## src/rtl/seq_divider_pkg.sv

```systemverilog
// Shared types and constants for the iterative restoring divider.
package seq_divider_pkg;

    typedef enum logic {
        IDLE = 1'b0,
        CALC = 1'b1
    } state_t;

    localparam int WIDTH_DEF = 4;
    localparam int CNT_W     = $clog2(2 * WIDTH_DEF + 1);

    function automatic int cnt_width(input int w);
        return $clog2(2 * w + 1);
    endfunction

endpackage

```

## src/rtl/seq_divider_div_step.sv

```systemverilog
// One restoring-division step: shift in a dividend bit, subtract the divisor if it fits.
module div_step #(
    parameter int WIDTH = 4
) (
    input  logic [WIDTH:0]   rem_i,
    input  logic             bit_i,
    input  logic [WIDTH-1:0] divisor_i,
    output logic [WIDTH:0]   rem_o,
    output logic             q_o
);

    logic [WIDTH:0] trial;
    logic           unused_rem_msb;

    // The running remainder is always below the divisor, so its top bit is never set.
    assign unused_rem_msb = rem_i[WIDTH];
    assign trial          = {rem_i[WIDTH-1:0], bit_i};

    always_comb begin
        rem_o = trial;
        q_o   = 1'b0;
        if (trial >= {1'b0, divisor_i}) begin
            rem_o = trial - {1'b0, divisor_i};
            q_o   = 1'b1;
        end
    end

endmodule

```

## src/rtl/seq_divider.sv

```systemverilog
// Iterative unsigned divider: 2*WIDTH-bit dividend by WIDTH-bit divisor, one quotient bit per clock.
module seq_divider
    import seq_divider_pkg::*;
#(
    parameter int WIDTH = WIDTH_DEF
) (
    input  logic                 clk,
    input  logic                 rst,
    input  logic                 start,
    input  logic [2*WIDTH-1:0]   dividend,
    input  logic [WIDTH-1:0]     divisor,
    output logic                 busy,
    output logic                 done,
    output logic [2*WIDTH-1:0]   quotient,
    output logic [WIDTH-1:0]     remainder,
    output logic                 div_by_zero
);

    localparam int DW = 2 * WIDTH;
    localparam int CW = cnt_width(WIDTH);
    localparam logic [CW-1:0] LAST = CW'(DW - 1);

    state_t          state_q;
    logic [CW-1:0]   cnt_q;
    logic            busy_q;
    logic            done_q;
    logic            dbz_q;
    logic [DW-1:0]   quo_q;
    logic [WIDTH-1:0] rmd_q;

    // Dividend bits leave at the MSB while quotient bits enter at the LSB of the same register.
    logic [DW-1:0]    dvd_q;
    logic [DW-1:0]    dvd_d;
    logic [WIDTH-1:0] dsr_q;
    logic [WIDTH:0]   rem_q;
    logic [WIDTH:0]   rem_d;
    logic             qbit_d;
    logic             accept;

    assign accept = (state_q == IDLE) && start && (divisor != '0);

    div_step #(.WIDTH(WIDTH)) u_step (
        .rem_i     (rem_q),
        .bit_i     (dvd_q[DW-1]),
        .divisor_i (dsr_q),
        .rem_o     (rem_d),
        .q_o       (qbit_d)
    );

    assign dvd_d = {dvd_q[DW-2:0], qbit_d};

    always_ff @(posedge clk) begin
        if (accept) begin
            dvd_q <= dividend;
            dsr_q <= divisor;
            rem_q <= '0;
        end else if (state_q == CALC) begin
            dvd_q <= dvd_d;
            rem_q <= rem_d;
        end
    end

    always_ff @(posedge clk or posedge rst) begin
        if (rst) begin
            state_q <= IDLE;
            cnt_q   <= '0;
            busy_q  <= 1'b0;
            done_q  <= 1'b0;
            dbz_q   <= 1'b0;
            quo_q   <= '0;
            rmd_q   <= '0;
        end else begin
            done_q <= 1'b0;
            case (state_q)
                IDLE: begin
                    if (start) begin
                        if (divisor == '0) begin
                            done_q <= 1'b1;
                            dbz_q  <= 1'b1;
                            quo_q  <= '1;
                            rmd_q  <= '0;
                        end else begin
                            state_q <= CALC;
                            cnt_q   <= '0;
                            busy_q  <= 1'b1;
                        end
                    end
                end
                CALC: begin
                    if (cnt_q == LAST) begin
                        state_q <= IDLE;
                        busy_q  <= 1'b0;
                        done_q  <= 1'b1;
                        dbz_q   <= 1'b0;
                        quo_q   <= dvd_d;
                        rmd_q   <= rem_d[WIDTH-1:0];
                    end else begin
                        cnt_q <= cnt_q + 1'b1;
                    end
                end
                default: state_q <= IDLE;
            endcase
        end
    end

    assign busy        = busy_q;
    assign done        = done_q;
    assign quotient    = quo_q;
    assign remainder   = rmd_q;
    assign div_by_zero = dbz_q;

endmodule

```

## config.mk

```make
export PLATFORM = asap7
export DESIGN_NAME = seq_divider
export DESIGN_NICKNAME = d
export VERILOG_FILES = /design/src/rtl/seq_divider_pkg.sv /design/src/rtl/seq_divider_div_step.sv /design/src/rtl/seq_divider.sv
export SDC_FILE = /design/constraint.sdc
export NUM_CORES = 1
export LEC_CHECK = 0
export ABC_AREA = 0
export BUFFER_PORTS_ARGS = -buffer_cell BUFx2_ASAP7_75t_R
export CORE_MARGIN = 1.2
export CORE_UTILIZATION = 45
export CORNER = TC
export DETAILED_ROUTE_END_ITERATION = 7
export PLACE_DENSITY = 0.67
export SETUP_SLACK_MARGIN = 5.0
export SYNTH_ARGS = -nofsm -noshare
export SYNTH_HDL_FRONTEND = slang
export SYNTH_SLANG_ARGS = --single-unit
export TNS_END_PERCENT = 30
```

## constraint.sdc

```tcl
# times in ps, capacitances in fF
create_clock -name clk -period 320 [get_ports clk]
set_input_delay 64 -clock clk [delete_from_list [all_inputs] [get_ports clk]]
set_output_delay 64 -clock clk [all_outputs]
set_load 2 [all_outputs]
```

; ---- Word-level counts from Yosys, hierarchy flattened
; Cells that the tools add are included.
[word_totals]
register_bits = 36
inputBits = 15
out_inout_bits = 15
wordCells = 59
[classes]
mux = 31
n_lt_le_gt_ge = 1
eq_ne = 6
addsub = 2
n_reduce_logical = 8
bitwise = 1
[ops]
columns = cell, n
row1 = 2-to-1 mux 8 bit, 5
row2 = 2-to-1 mux 4 bit, 7
row3 = case mux 4 bit (2 select lines), 2
row4 = case mux 8 bit (2 select lines), 1
row5 = 2-to-1 mux 1 bit, 12
row6 = AND reduction 3 bit, 3
row7 = case mux 1 bit (2 select lines), 4
row8 = inequality test 2 bit (second input constant), 3
row9 = greater-or-equal comparator 5 x 4 -> 1 bit, 1
row10 = adder 4 x 1 -> 4 bit (second input constant), 1
row11 = equality test 4 x 3 -> 1 bit (second input constant), 1
row12 = zero test 4 bit, 1
row13 = inequality test 2 x 1 -> 1 bit (second input constant), 2
row14 = nonzero test 4 bit, 1
row15 = subtractor 4 bit, 1
row16 = logical AND 1 bit, 2
row17 = nonzero test 2 bit, 1
row18 = NOT 1 bit, 1

; ---- Longest topological paths before layout
; Gate-level depths: netlist of the first run.
[logic_depth]
depth_word = 4
depth_mapped = 7
ltp_nobuf = 7

; ---- By module
; From an unflattened synthesis of the first run, not the netlist that was laid out.
[hier_totals]
cells_unflattened = 205
hier_area_um2 = 27.367
[by_module_without_submodules]
columns = module, instances, cells_each, area_each_um2, seq_area_each_um2
row1 = seq_divider, 1, 169, 23.736, 12.539
row2 = div_step, 1, 36, 3.630, 0.000

; ---- Worst setup path before layout of the first run
; No wires, ideal clock.
[synth_path]
path_kind = register -> register
from = register rem_q[0]
to = register rmd_q[2] (netlist: remainder[2])
period_less_slack_ps = 253.1
setup_ps = 28.0
arrival_ps = 225.1
path_stages_with_launch = 7
slack_ps = 66.9
n_path_buf = 0
required_ps = 292.0
cell_sequence = DFFHQNx1 INVx1 FAx1 XOR2x2 AO21x1 XNOR2x2 OAI22x1
[synth_between]
elab_chain_len = 4
elab_cells_between_ends = 5
classes_between = add/sub: 1 / order compare: 1 / mux: 3
[synth_rtl]
columns = item, line
row1 = "start, declared", seq_divider.sv:35  ; logic [WIDTH:0] rem_q;
row2 = "start signal, assigned", seq_divider.sv:59  ; rem_q <= rem_d;
row3 = subtractor 4 bit or greater-or-equal comparator 5 x 4 -> 1 bit (tied branches), "seq_divider_div_step.sv:23, seq_divider_div_step.sv:22"
row4 = 2-to-1 mux 4 bit *, seq_divider_div_step.sv:22  ; if (trial >= {1'b0, divisor_i}) begin
row5 = 2-to-1 mux 4 bit *, seq_divider.sv:90  ; if (cnt_q == LAST) begin
row6 = case mux 4 bit (2 select lines) *, seq_divider.sv:74  ; case (state_q)
row7 = "end signal, assigned", seq_divider.sv:96  ; rmd_q <= rem_d[WIDTH-1:0];
row8 = "end, declared", seq_divider.sv:29  ; logic [WIDTH-1:0] rmd_q;
; Every way passes the cells marked *; elsewhere a longest branch is shown, timed or not. The select of a mux whose other input is x is not followed.
; A chain may end at the register's enable or synchronous reset.

; ---- Worst setup path after layout of the first run
[layout_path]
from = register dsr_q[2]
to = register rmd_q[2] (netlist: remainder[2])
[layout_between]
elab_chain_len = 4
elab_cells_between_ends = 5
classes_between = add/sub: 1 / order compare: 1 / mux: 3
[layout_rtl]
columns = item, line
row1 = "start, declared", seq_divider.sv:34  ; logic [WIDTH-1:0] dsr_q;
row2 = "start signal, assigned", seq_divider.sv:55  ; dsr_q <= divisor;
row3 = subtractor 4 bit or greater-or-equal comparator 5 x 4 -> 1 bit (tied branches), "seq_divider_div_step.sv:23, seq_divider_div_step.sv:22"
row4 = 2-to-1 mux 4 bit *, seq_divider_div_step.sv:22
row5 = 2-to-1 mux 4 bit *, seq_divider.sv:90
row6 = case mux 4 bit (2 select lines) *, seq_divider.sv:74
; Marked as above.

==> key figures, run 1 <==
Synth
  • YS warnings: 1
  • Asr flop ratio synth: 55.6%
  • Post-synthesis cell type count: 32
  • Top cells by area, synth: DFFASRHQNx1 29%, DFFHQNx1 18%, AOI21x1 6.7%, NAND2x1 5.4%, INVx1 4.9%
  • Synthesized area: 26.1 sq um
  • Yosys reg bits: 36
  • Most numerous cell in the Yosys netlist: INVx1
  • Post-synth top area share: 29.1%
  • Mapped Cells: 180
  • Post-Syn Area per Cell: around 0.14 sq um
  • Ys flop type: DFFASRHQNx1
  • Cell accounting for the most synthesized area: DFFASRHQNx1
  • Sequential-to-total area share from yosys stat: 47.0%
  • Most frequent cells after synthesis: 29 x INVx1, 20 x DFFASRHQNx1, 16 x DFFHQNx1, 16 x NAND2x1, 15 x AOI21x1

Setup path
  • Worst path bufs/invs: 1
  • Largest stage delay, worst path: 73 ps
  • Crit path arrival time: 298 ps
  • CP max FO: 5
  • Worst setup EP type: register
  • Cells along the critical path: INVx1 -> AO22x1 -> AO221x1 -> AO21x1 -> XNOR2x2 -> OAI22x1
  • Critical-path top delay cell: DFFHQNx1
  • Worst Path Required: around 350 ps
  • Worst path top cell family by delay: compound AO/OA/AOI/OAI gates
  • Reg-to-reg slack, setup: about 54 ps
  • Setup CP Type: register to register
  • Critical Path Source Type: register

Layout
  • Fill cell count: 339
  • P&R area growth vs syn: 19.0%
  • Share of cells above drive strength 1: 29.5%
  • Total Nets Final: 249
  • # diodes: 0
  • Layout Cells excl Fill: about 290

STA
  • Setup TNS: 0 ps
  • Max-slew headroom: roughly 49%
  • RSZ-0062 raised after global routing: false
  • Period utilization: 83.1%
  • Worst Max-Slew Pin Slew: 162 ps
  • Max-slew violations: 0
  • Final setup vio count: 0
  • Hold_ws: 33.3 ps
  • Final min period: 266 ps
  • Final hold violation count: 0
  • Clock skew: 4.88 ps
  • Fmax: 3.76 GHz

Clock tree
  • CTS sink count: 36
  • Gates resized, CTS repair: 0
  • Root buffer cell: BUFx2
  • Reg clk slew, reported paths: 31 ps
  • Clock Latency Late Sink: 52 ps
  • H-tree depth: 2
  • CTS tree: built
  • Worst-case clock buffer depth: 2
  • Post-CTS Setup Bufs: 0
  • Total CTS buffers: 5
  • Hold Buf Count CTS: 0

Pwr
  • Power per standard cell area: 23900 mW/mm^2
  • Peak supply drop: just under 5000 uV
  • Leak: around 22 nW

Placement
  • Gpl congestion: 0.532
  • Placed cells: 280
  • Buffers on Ports: 29
  • Post-DP HPWL: 332 um

Run status
  • Status: finished, final reports clean

Floorplanning
  • IO Count: 30
  • Initial Util: 47.3%
  • Die area: 100 sq um
  • Die H: ~10 um
  • Row count: 27
  • Die width: 10.0 um
  • Total core area: 55.1 sq um

Global route
  • Vias in the first global route: 1555
  • Gr usage total: under 10%
  • Largest net degree at the start of global routing: 21
  • GR Overflow Total: 0
  • Global-route wire length before repair: 702 um

Routing
  • Drt drc: 0
  • DRT iter0 DRCs: 40
  • WL M2: ~180 um
  • Number of routed nets with antenna violations: 0
  • Via density: 6.08
  • Total Routed Length: 428 um
  • Routed wl M3: roughly 190 um
  • M4 wire length: roughly 38 um
  • Pre-antenna DRT Iters: 2
  • Drt wl/cell: 1.49 um
  • Via count: 1751

Hold path
  • Hold Path Class: input pin to register

Run
  • Max-cap violation count: 0
## cell families (layout without fill, tap and decap cells)
logic type / count (synthesis) / count (layout) / share of synthesized area [%]
buf+inv: 35 / 70 / 7.27
other cells: 1 / 20 / 0.168
flops: 36 / 36 / 47.0
compound gates: 57 / 57 / 26.5
fa+ha+maj: 1 / 1 / 0.783
simple gates: 46 / 46 / 15.8
xor+xnor: 4 / 4 / 2.52
## metal layers
layer,GRT usage (%),part of all wire [%]
M2,13.4,43
M6,0,0
M3,9.17,45
M4,2.60,8.9
M7,0,0
M5,2.02,3.3
## metrics by stage
stage | area [sq um] | setup WS (ps) | total power [W] | util [%]
2_1_floorplan | 26.9 | 66.9 | 0.000617 | -
3_3_place_gp | 30.3 | 53.1 | 0.000669 | 55.0
3_5_place_dp | 30.3 | 52.6 | 0.000672 | 55.0
4_1_cts | 31.0 | 55.1 | 0.000745 | 56.3
5_1_grt | 31.0 | 47.4 | 0.000774 | 56.3
6_report | 31.0 | 54.2 | 0.000741 | 56.3
## worst paths after layout
kind	startpoint	endpoint	cells after the start
setup / recovery	dsr_q[2]	remainder[2]	6
hold / removal	divisor[0]	dsr_q[0]	2
setup reg to reg	dsr_q[2]	remainder[2]	6
min in group asynchronous	rst	quotient[2]	2
hold reg to reg	dvd_q[0]	dvd_q[1]	1
max in group asynchronous	rst	state_q	2
## registers in the layout (all words and copies together) (netlist names)
signal and cells:
dsr_q 4, div_by_zero 1, cnt_q 4, state_q 1, rem_q 4, done 1
remainder 4, busy 1, dvd_q 8, quotient 8
## final cells by class
cell class	count	area, sq um	area share [%]
inverter	30	1.34	4.33
tap	54	1.57	5.08
clock buffer	8	0.714	2.30
sequential	36	12.2	39.5
multi-input combinational	108	11.9	38.3
tie	20	0.875	2.82
timing repair buffer	32	2.38	7.66
## power by group
group	internal, W	switching (W)	leakage [nW]
Clock	0.0000350	0.0000423	0.784
Sequential	0.000237	0.0000591	7.27
Combinational	0.000180	0.000188	13.5
## cell usage in the layout, fill, tap and decap left out
| cell type | n |
|---|---|
| AO32x1 | 2 |
| BUFx10 | 1 |
| AO21x1 | 10 |
| AO31x2 | 1 |
| AOI21x1 | 15 |
| BUFx2 | 36 |
| OR4x1 | 1 |
| TIEHIx1 | 20 |
| OA211x2 | 9 |
| DFFASRHQNx1 | 20 |
| AO211x2 | 1 |
| BUFx3 | 3 |
| XNOR2x2 | 2 |
| OAI22x1 | 5 |
| NOR2x1 | 2 |
| XNOR2x1 | 1 |
| AND3x1 | 13 |
| FAx1 | 1 |
| XOR2x2 | 1 |
| OA21x2 | 6 |
| AO221x1 | 1 |
| OR2x2 | 1 |
| AND2x2 | 3 |
| NAND2x1 | 16 |
| OAI21x1 | 3 |
| OR3x1 | 8 |
| INVx1 | 29 |
| OR3x2 | 1 |
| OA31x2 | 2 |
| AND2x4 | 1 |
| INVx3 | 1 |
| AO22x1 | 2 |
| DFFHQNx1 | 16 |
Power figures use the tool's default switching activity.
==> run 2, diff against run 1 <==
--- a/config.mk
+++ b/config.mk
@@ -11,7 +11,7 @@
 export CORE_UTILIZATION = 45
 export CORNER = TC
 export DETAILED_ROUTE_END_ITERATION = 7
-export PLACE_DENSITY = 0.67
+export PLACE_DENSITY = 0.69
 export SETUP_SLACK_MARGIN = 5.0
 export SYNTH_ARGS = -nofsm -noshare
 export SYNTH_HDL_FRONTEND = slang
==> constraint.sdc (replaced) <==
# times in ps, capacitances in fF
create_clock -name clk -period 240 [get_ports clk]
set_input_delay 48 -clock clk [delete_from_list [all_inputs] [get_ports clk]]
set_output_delay 48 -clock clk [all_outputs]
set_load 2 [all_outputs]
==> run 2 against run 1 <==
Net effect: the flow now finishes with violations (setup timing); sequential share of layout area is 3.4 points lower; utilization grew 5.4 points; design area up 9.5%; hold slack got worse by 17 ps; clock power rose by 35%; combinational power is 65% higher; power increased by 48%; register-to-register slack got worse by 56 ps; die area did not move; maximum frequency rose by 10%.
==> key figures, run 2 (synthesis gave the netlist of run 1 again) <==
Floorplanning
  • Die H: around 10 um
  • Total core area: 55.1 sq um
  • Die area: 100 sq um
  • IO Count: 30
  • Die width: about 10 um
  • Initial Util: 47.3%
  • Row count: 27

Hold path
  • Hold Path Class: input pin to register
  • Worst Hold Path Cells: 2

Run status
  • Failing checks: setup timing
  • Status: finished with violations

Clock tree
  • H-tree depth: 2
  • Root buffer cell: BUFx2
  • CTS tree: built
  • Clock Latency Late Sink: 52 ps
  • Hold Buf Count CTS: 0
  • Worst-case clock buffer depth: 2
  • Total CTS buffers: 5
  • Reg clk slew, reported paths: around 33 ps
  • CTS sink count: 36

Setup path
  • Setup CP Type: register to register
  • Critical Path Source Type: register
  • Worst Path Required: about 270 ps
  • Largest stage delay, worst path: 62 ps
  • Critical-path top delay cell: DFFHQNx1
  • Cells along the critical path: INVx2 -> AND3x1 -> AO221x1 -> AO21x1 -> XNOR2x2 -> OAI22x1
  • Crit path arrival time: 275 ps
  • Worst path top cell family by delay: compound AO/OA/AOI/OAI gates
  • Levels on crit path: 6
  • Worst setup EP type: register
  • Worst path bufs/invs: 1
  • Worst reg2reg path depth: 6
  • CP max FO: 4

Routing
  • Number of routed nets with antenna violations: 0
  • Total Routed Length: 447 um
  • Pre-antenna DRT Iters: 4
  • Via density: 5.64
  • Via count: ~1800
  • Routed wl M3: 208 um
  • Drt wl/cell: 1.40 um
  • DRT iter0 DRCs: 29
  • WL M2: 181 um
  • Drt drc: 0
  • M4 wire length: 44 um

Layout
  • Fill cell count: 309
  • # diodes: 0
  • Reg area: 12.2 sq um
  • Share of cells above drive strength 1: 39.2%
  • Total Nets Final: 280
  • Commonest non-fill, non-tap cell in the layout: BUFx2
  • Footprint of the multi-input gates: 11.9 sq um
  • Layout Cells excl Fill: 319
  • End-of-flow core utilization: 61.6%
  • P&R area growth vs syn: 30.3%
  • Commonest non-fill, non-tap cells in the layout: 35 x BUFx2, 31 x BUFx3, 25 x INVx1

Global route
  • Gr usage total: 5.86%
  • Global-route wire length before repair: 755 um
  • Largest net degree at the start of global routing: 21
  • Vias in the first global route: roughly 1700
  • M2 Track Usage GR: 13.1%
  • Global routing's busiest layer: M2
  • GR Overflow Total: 0
  • Grt M3 use: 11.0%
  • M4 Track Usage GR: 2.72%

Pwr
  • Power per standard cell area: 32200 mW/mm^2
  • Peak supply drop: roughly 6100 uV
  • Leak: roughly 26 nW

STA
  • Max-slew violations: 0
  • Fmax: 4.14 GHz
  • Final hold violation count: 0
  • Final min period: 242 ps
  • Final setup vio count: 2
  • Period utilization: 101%
  • Hold_ws: 16.6 ps
  • Max-slew headroom: 49.3%
  • Setup ws final: -1.60 ps
  • RSZ-0062 raised after global routing: true
  • Worst Max-Slew Pin Slew: around 160 ps
  • Clock skew: between 5 and 6 ps

Placement
  • Gpl congestion: 0.532
  • Placed cells: slightly above 300
  • Buffers on Ports: 29
  • Post-DP HPWL: 360 um

Run
  • Max-cap violation count: 0
run 2: worst paths after layout:
check / start / endpoint / slack (ps)
worst min register to register: dvd_q[6] / dvd_q[7] / 51
max in group asynchronous: rst / div_by_zero / 178
worst max-delay path: dsr_q[0] / remainder[2] / -2
min in group asynchronous: rst / state_q / 30
worst max register to register: dsr_q[0] / remainder[2] / -2
worst min-delay path: divisor[0] / dsr_q[0] / 17
run 2: layout make-up:
type,count,area share [%]
clock buffers,8,2.15
inverters,30,4.12
multi-input cells,108,35.0
flip-flops and latches,36,36.1
well taps,54,4.64
tie cells,20,2.58
repair buffers,63,15.5
run 2: stage by stage:
step	power (W)	setup WS (ps)	instance area (sq um)	TNS [ps]
detailed placement	0.000979	-6.81	32.7	-8.93
floorplan	0.000823	-12.2	26.9	-39.5
finish	0.00109	-1.60	34.0	-2.63
global placement	0.000975	-3.90	32.7	-3.90
CTS	0.00109	-2.50	33.8	-7.10
global route	0.00114	-9.73	34.0	-30.4
run 2: worst register-to-register path: cells and delay by family (launching register included):
kind / cells / stage delay (ps)
flops: 1 / 62
simple gates: 1 / 30
xor+xnor: 1 / 38
compound gates: 3 / 78
buf+inv: 1 / 16
run 2: what timing repair did:
item / CTS / global route
gates resized for setup: 2 / 1
pin swaps: 5 / 4
setup buffers: 4 / 2
endpoints found under the setup margin: 8 / 17
run 2: where the power goes:
group          switching [W]  internal [W]
sequential         0.0000657      0.000316
combinational       0.000286      0.000323
clock              0.0000571     0.0000467
total               0.000409      0.000686
run 2: metal layers:
| layer | up-vias | share of wire (%) |
|---|---|---|
| M1 | 754 | - |
| M2 | 948 | 40 |
| M3 | 82 | 47 |
| M4 | 15 | 9.8 |
| M5 | 0 | 2.7 |
| M6 | 0 | 0 |
| M7 | - | 0 |
==> run 3, diff against run 2 <==
--- a/config.mk
+++ b/config.mk
@@ -10,10 +10,11 @@
 export CORE_MARGIN = 1.2
 export CORE_UTILIZATION = 45
 export CORNER = TC
+export CTS_CLUSTER_DIAMETER = 5
 export DETAILED_ROUTE_END_ITERATION = 7
-export PLACE_DENSITY = 0.69
+export PLACE_DENSITY = 0.67
 export SETUP_SLACK_MARGIN = 5.0
 export SYNTH_ARGS = -nofsm -noshare
 export SYNTH_HDL_FRONTEND = slang
 export SYNTH_SLANG_ARGS = --single-unit
-export TNS_END_PERCENT = 30
+export TNS_END_PERCENT = 1
==> run 3 against run 2 <==
Net effect: the flow still finishes with violations (setup timing); clock skew rose by 0.46 ps; register-to-register slack got worse by 2 ps; count of clock-buffer cells in the layout fell by 1; flip-flop and latch count did not move; die area did not move; final cell count fell by 0.63%; critical path depth did not move; combinational power fell by 0.8%; utilization fell by 0.48 points; wire length did not move; non-clock buffer count fell by 2; critical path type unchanged; critical endpoint unchanged; largest cell class unchanged.
==> key figures, run 3 (synthesis gave the netlist of run 1 again) <==
Setup path
  • Worst reg2reg path depth: 6
  • Crit path arrival time: 278 ps
  • Critical Path Source Type: register
  • Worst Path Required: 274 ps
  • Reg-to-reg slack, setup: -4 ps
  • Worst setup EP type: register
  • Setup CP Type: register to register
  • RR Endpoint: remainder[2]
  • CP max FO: 4
  • Worst r2r src: dsr_q[0]

Pwr
  • Internal cell power: 0.000677 W
  • Power per standard cell area: 32200 mW/mm^2
  • Clock share of power: 9.5%
  • Peak supply drop: 6200 uV
  • Sequential Power Share: 34.9%
  • Switching pwr: 0.000409 W
  • Combinational power share: 55.7%
  • Sw Ratio: 37.7%
  • Leak: 25.7 nW

Routing
  • DRT iter0 DRCs: 37
  • Number of routed nets with antenna violations: 0
  • DR top layer: M5
  • Pre-antenna DRT Iters: 4
  • M4 wire length: 42 um
  • Drt wl/cell: between 1 and 1.5 um
  • Total Routed Length: 447 um
  • Via count: 1847
  • Via density: a little under 6
  • Routed wl M3: 201 um
  • Drt drc: 0
  • WL M2: between 150 and 200 um

Clock tree
  • CTS tree: built
  • Total CTS buffers: 5
  • Root buffer cell: BUFx2
  • CTS sink count: 36
  • Clock Latency Late Sink: 54 ps
  • H-tree depth: 2
  • Worst-case clock buffer depth: 2
  • Reg clk slew, reported paths: 32 ps

STA
  • Max-slew violations: 0
  • Worst Max-Slew Pin Slew: ~160 ps
  • Final hold violation count: 0
  • Final setup vio count: 2
  • Clock skew: ~5.8 ps
  • Setup ws final: -3.88 ps
  • RSZ-0062 raised after global routing: true
  • Final min period: 244 ps
  • Setup TNS: -4.23 ps
  • Period utilization: 102%
  • Max-slew headroom: about half
  • Fmax: 4.10 GHz

Floorplanning
  • Row count: 27
  • Total core area: 55.1 sq um
  • Die width: 10.0 um
  • Die area: roughly 100 sq um
  • Initial Util: 47.3%
  • Die H: 10.0 um
  • IO Count: 30

Layout
  • Share of cells above drive strength 1: 38.4%
  • End-of-flow core utilization: 61.2%
  • Commonest non-fill, non-tap cell in the layout: BUFx2
  • Commonest non-fill, non-tap cells in the layout: 35 x BUFx2, 30 x BUFx3, 26 x INVx1
  • P&R area growth vs syn: 29.3%
  • # diodes: 0
  • Total Nets Final: about 280

Global route
  • Vias in the first global route: 1670
  • GR Overflow Total: 0
  • Largest net degree at the start of global routing: 21
  • Gr usage total: 5.88%
  • Global-route wire length before repair: 754 um

Run status
  • Status: finished with violations
  • Failing checks: setup timing

Placement
  • Post-DP HPWL: about 360 um
  • Gpl congestion: around 0.52
  • Buffers on Ports: 29

Hold path
  • Hold Path Class: input pin to register
  • Hold Startpoint: divisor[0]
  • Worst Hold Path Cells: 2
  • WHS Endpoint: dsr_q[0]

Run
  • Max-cap violation count: 0
==> run 3: changes by cell type in the layout (fill, tap and decap cells not counted) <==
cell / before / now
BUFx10: 0 / 1
BUFx3: 31 / 30
BUFx4f: 1 / 0
BUFx6f: 3 / 2
BUFx8: 1 / 0
INVx1: 25 / 26
INVx2: 4 / 3
INVx3: 1 / 2
==> run 3: layout make-up <==
| type | instances | area, sq um |
|---|---|---|
| Clock buffer | 7 | 0.642 |
| Clock inverter | 1 | 0.0729 |
| Fill cell | 311 | 21.4 |
| Inverter | 30 | 1.39 |
| Multi-Input combinational cell | 108 | 11.9 |
| Sequential cell | 36 | 12.2 |
| Tap cell | 54 | 1.57 |
| Tie cell | 20 | 0.875 |
| Timing Repair Buffer | 61 | 5.03 |
==> run 3: through the flow <==
step,instance area (sq um),instances,setup WS (ps),hold slack [ps],power [W]
2_1_floorplan,26.9,199,-12.2,52.6,0.000823
3_3_place_gp,32.5,304,-5.77,55.5,0.000969
3_5_place_dp,32.5,304,-8.42,55.6,0.000974
4_1_cts,33.7,317,-3.71,15.3,0.00109
5_1_grt,33.7,317,-10.1,11.6,0.00113
6_report,33.7,317,-3.88,16.0,0.00109
==> run 3: metal layers <==
layer	vias up	track usage [%]
M7	-	0
M6	0	0
M5	0	1.81
M4	16	3.13
M3	84	10.3
M2	997	13.7
M1	750	-
==> run 3: power groups by stage <==
| stage | registers [W] | clock network, W | logic, W |
|---|---|---|---|
| 6_report | 0.000378 | 0.000103 | 0.000604 |
| 5_1_grt | 0.000385 | 0.000109 | 0.000633 |
| 4_1_cts | 0.000379 | 0.000104 | 0.000607 |
| 3_5_place_dp | 0.000390 | 0 | 0.000584 |
| 3_3_place_gp | 0.000389 | 0 | 0.000580 |
| 2_1_floorplan | 0.000390 | 0 | 0.000433 |
==> run 3: worst max-delay path by stage <==
stage / start / to / slack (ps) / depth (start not counted)
floorplan: dsr_q[1] / remainder[2] / -12 / 6
global placement: rem_q[1] / remainder[2] / -6 / 6
detailed placement: dsr_q[0] / remainder[2] / -8 / 6
CTS: dsr_q[0] / remainder[2] / -4 / 6
global route: dsr_q[0] / remainder[2] / -10 / 6
finish: dsr_q[0] / remainder[2] / -4 / 6
==> run 3: worst max-delay path: stages, from the launching register on <==
cell	delay [ps]
DFFHQNx1	62
INVx2	17
AND3x1	30
AO221x1	41
AO21x1	24
XNOR2x2	38
OAI22x1	14
==> run 3: timing repair <==
item / CTS / global route
hold buffers: 0 / 0
setup endpoints to repair: 13 / 14
gates resized for setup: 2 / 0
gates cloned: 0 / 0
pin swaps: 11 / 6
setup buffers: 5 / 0
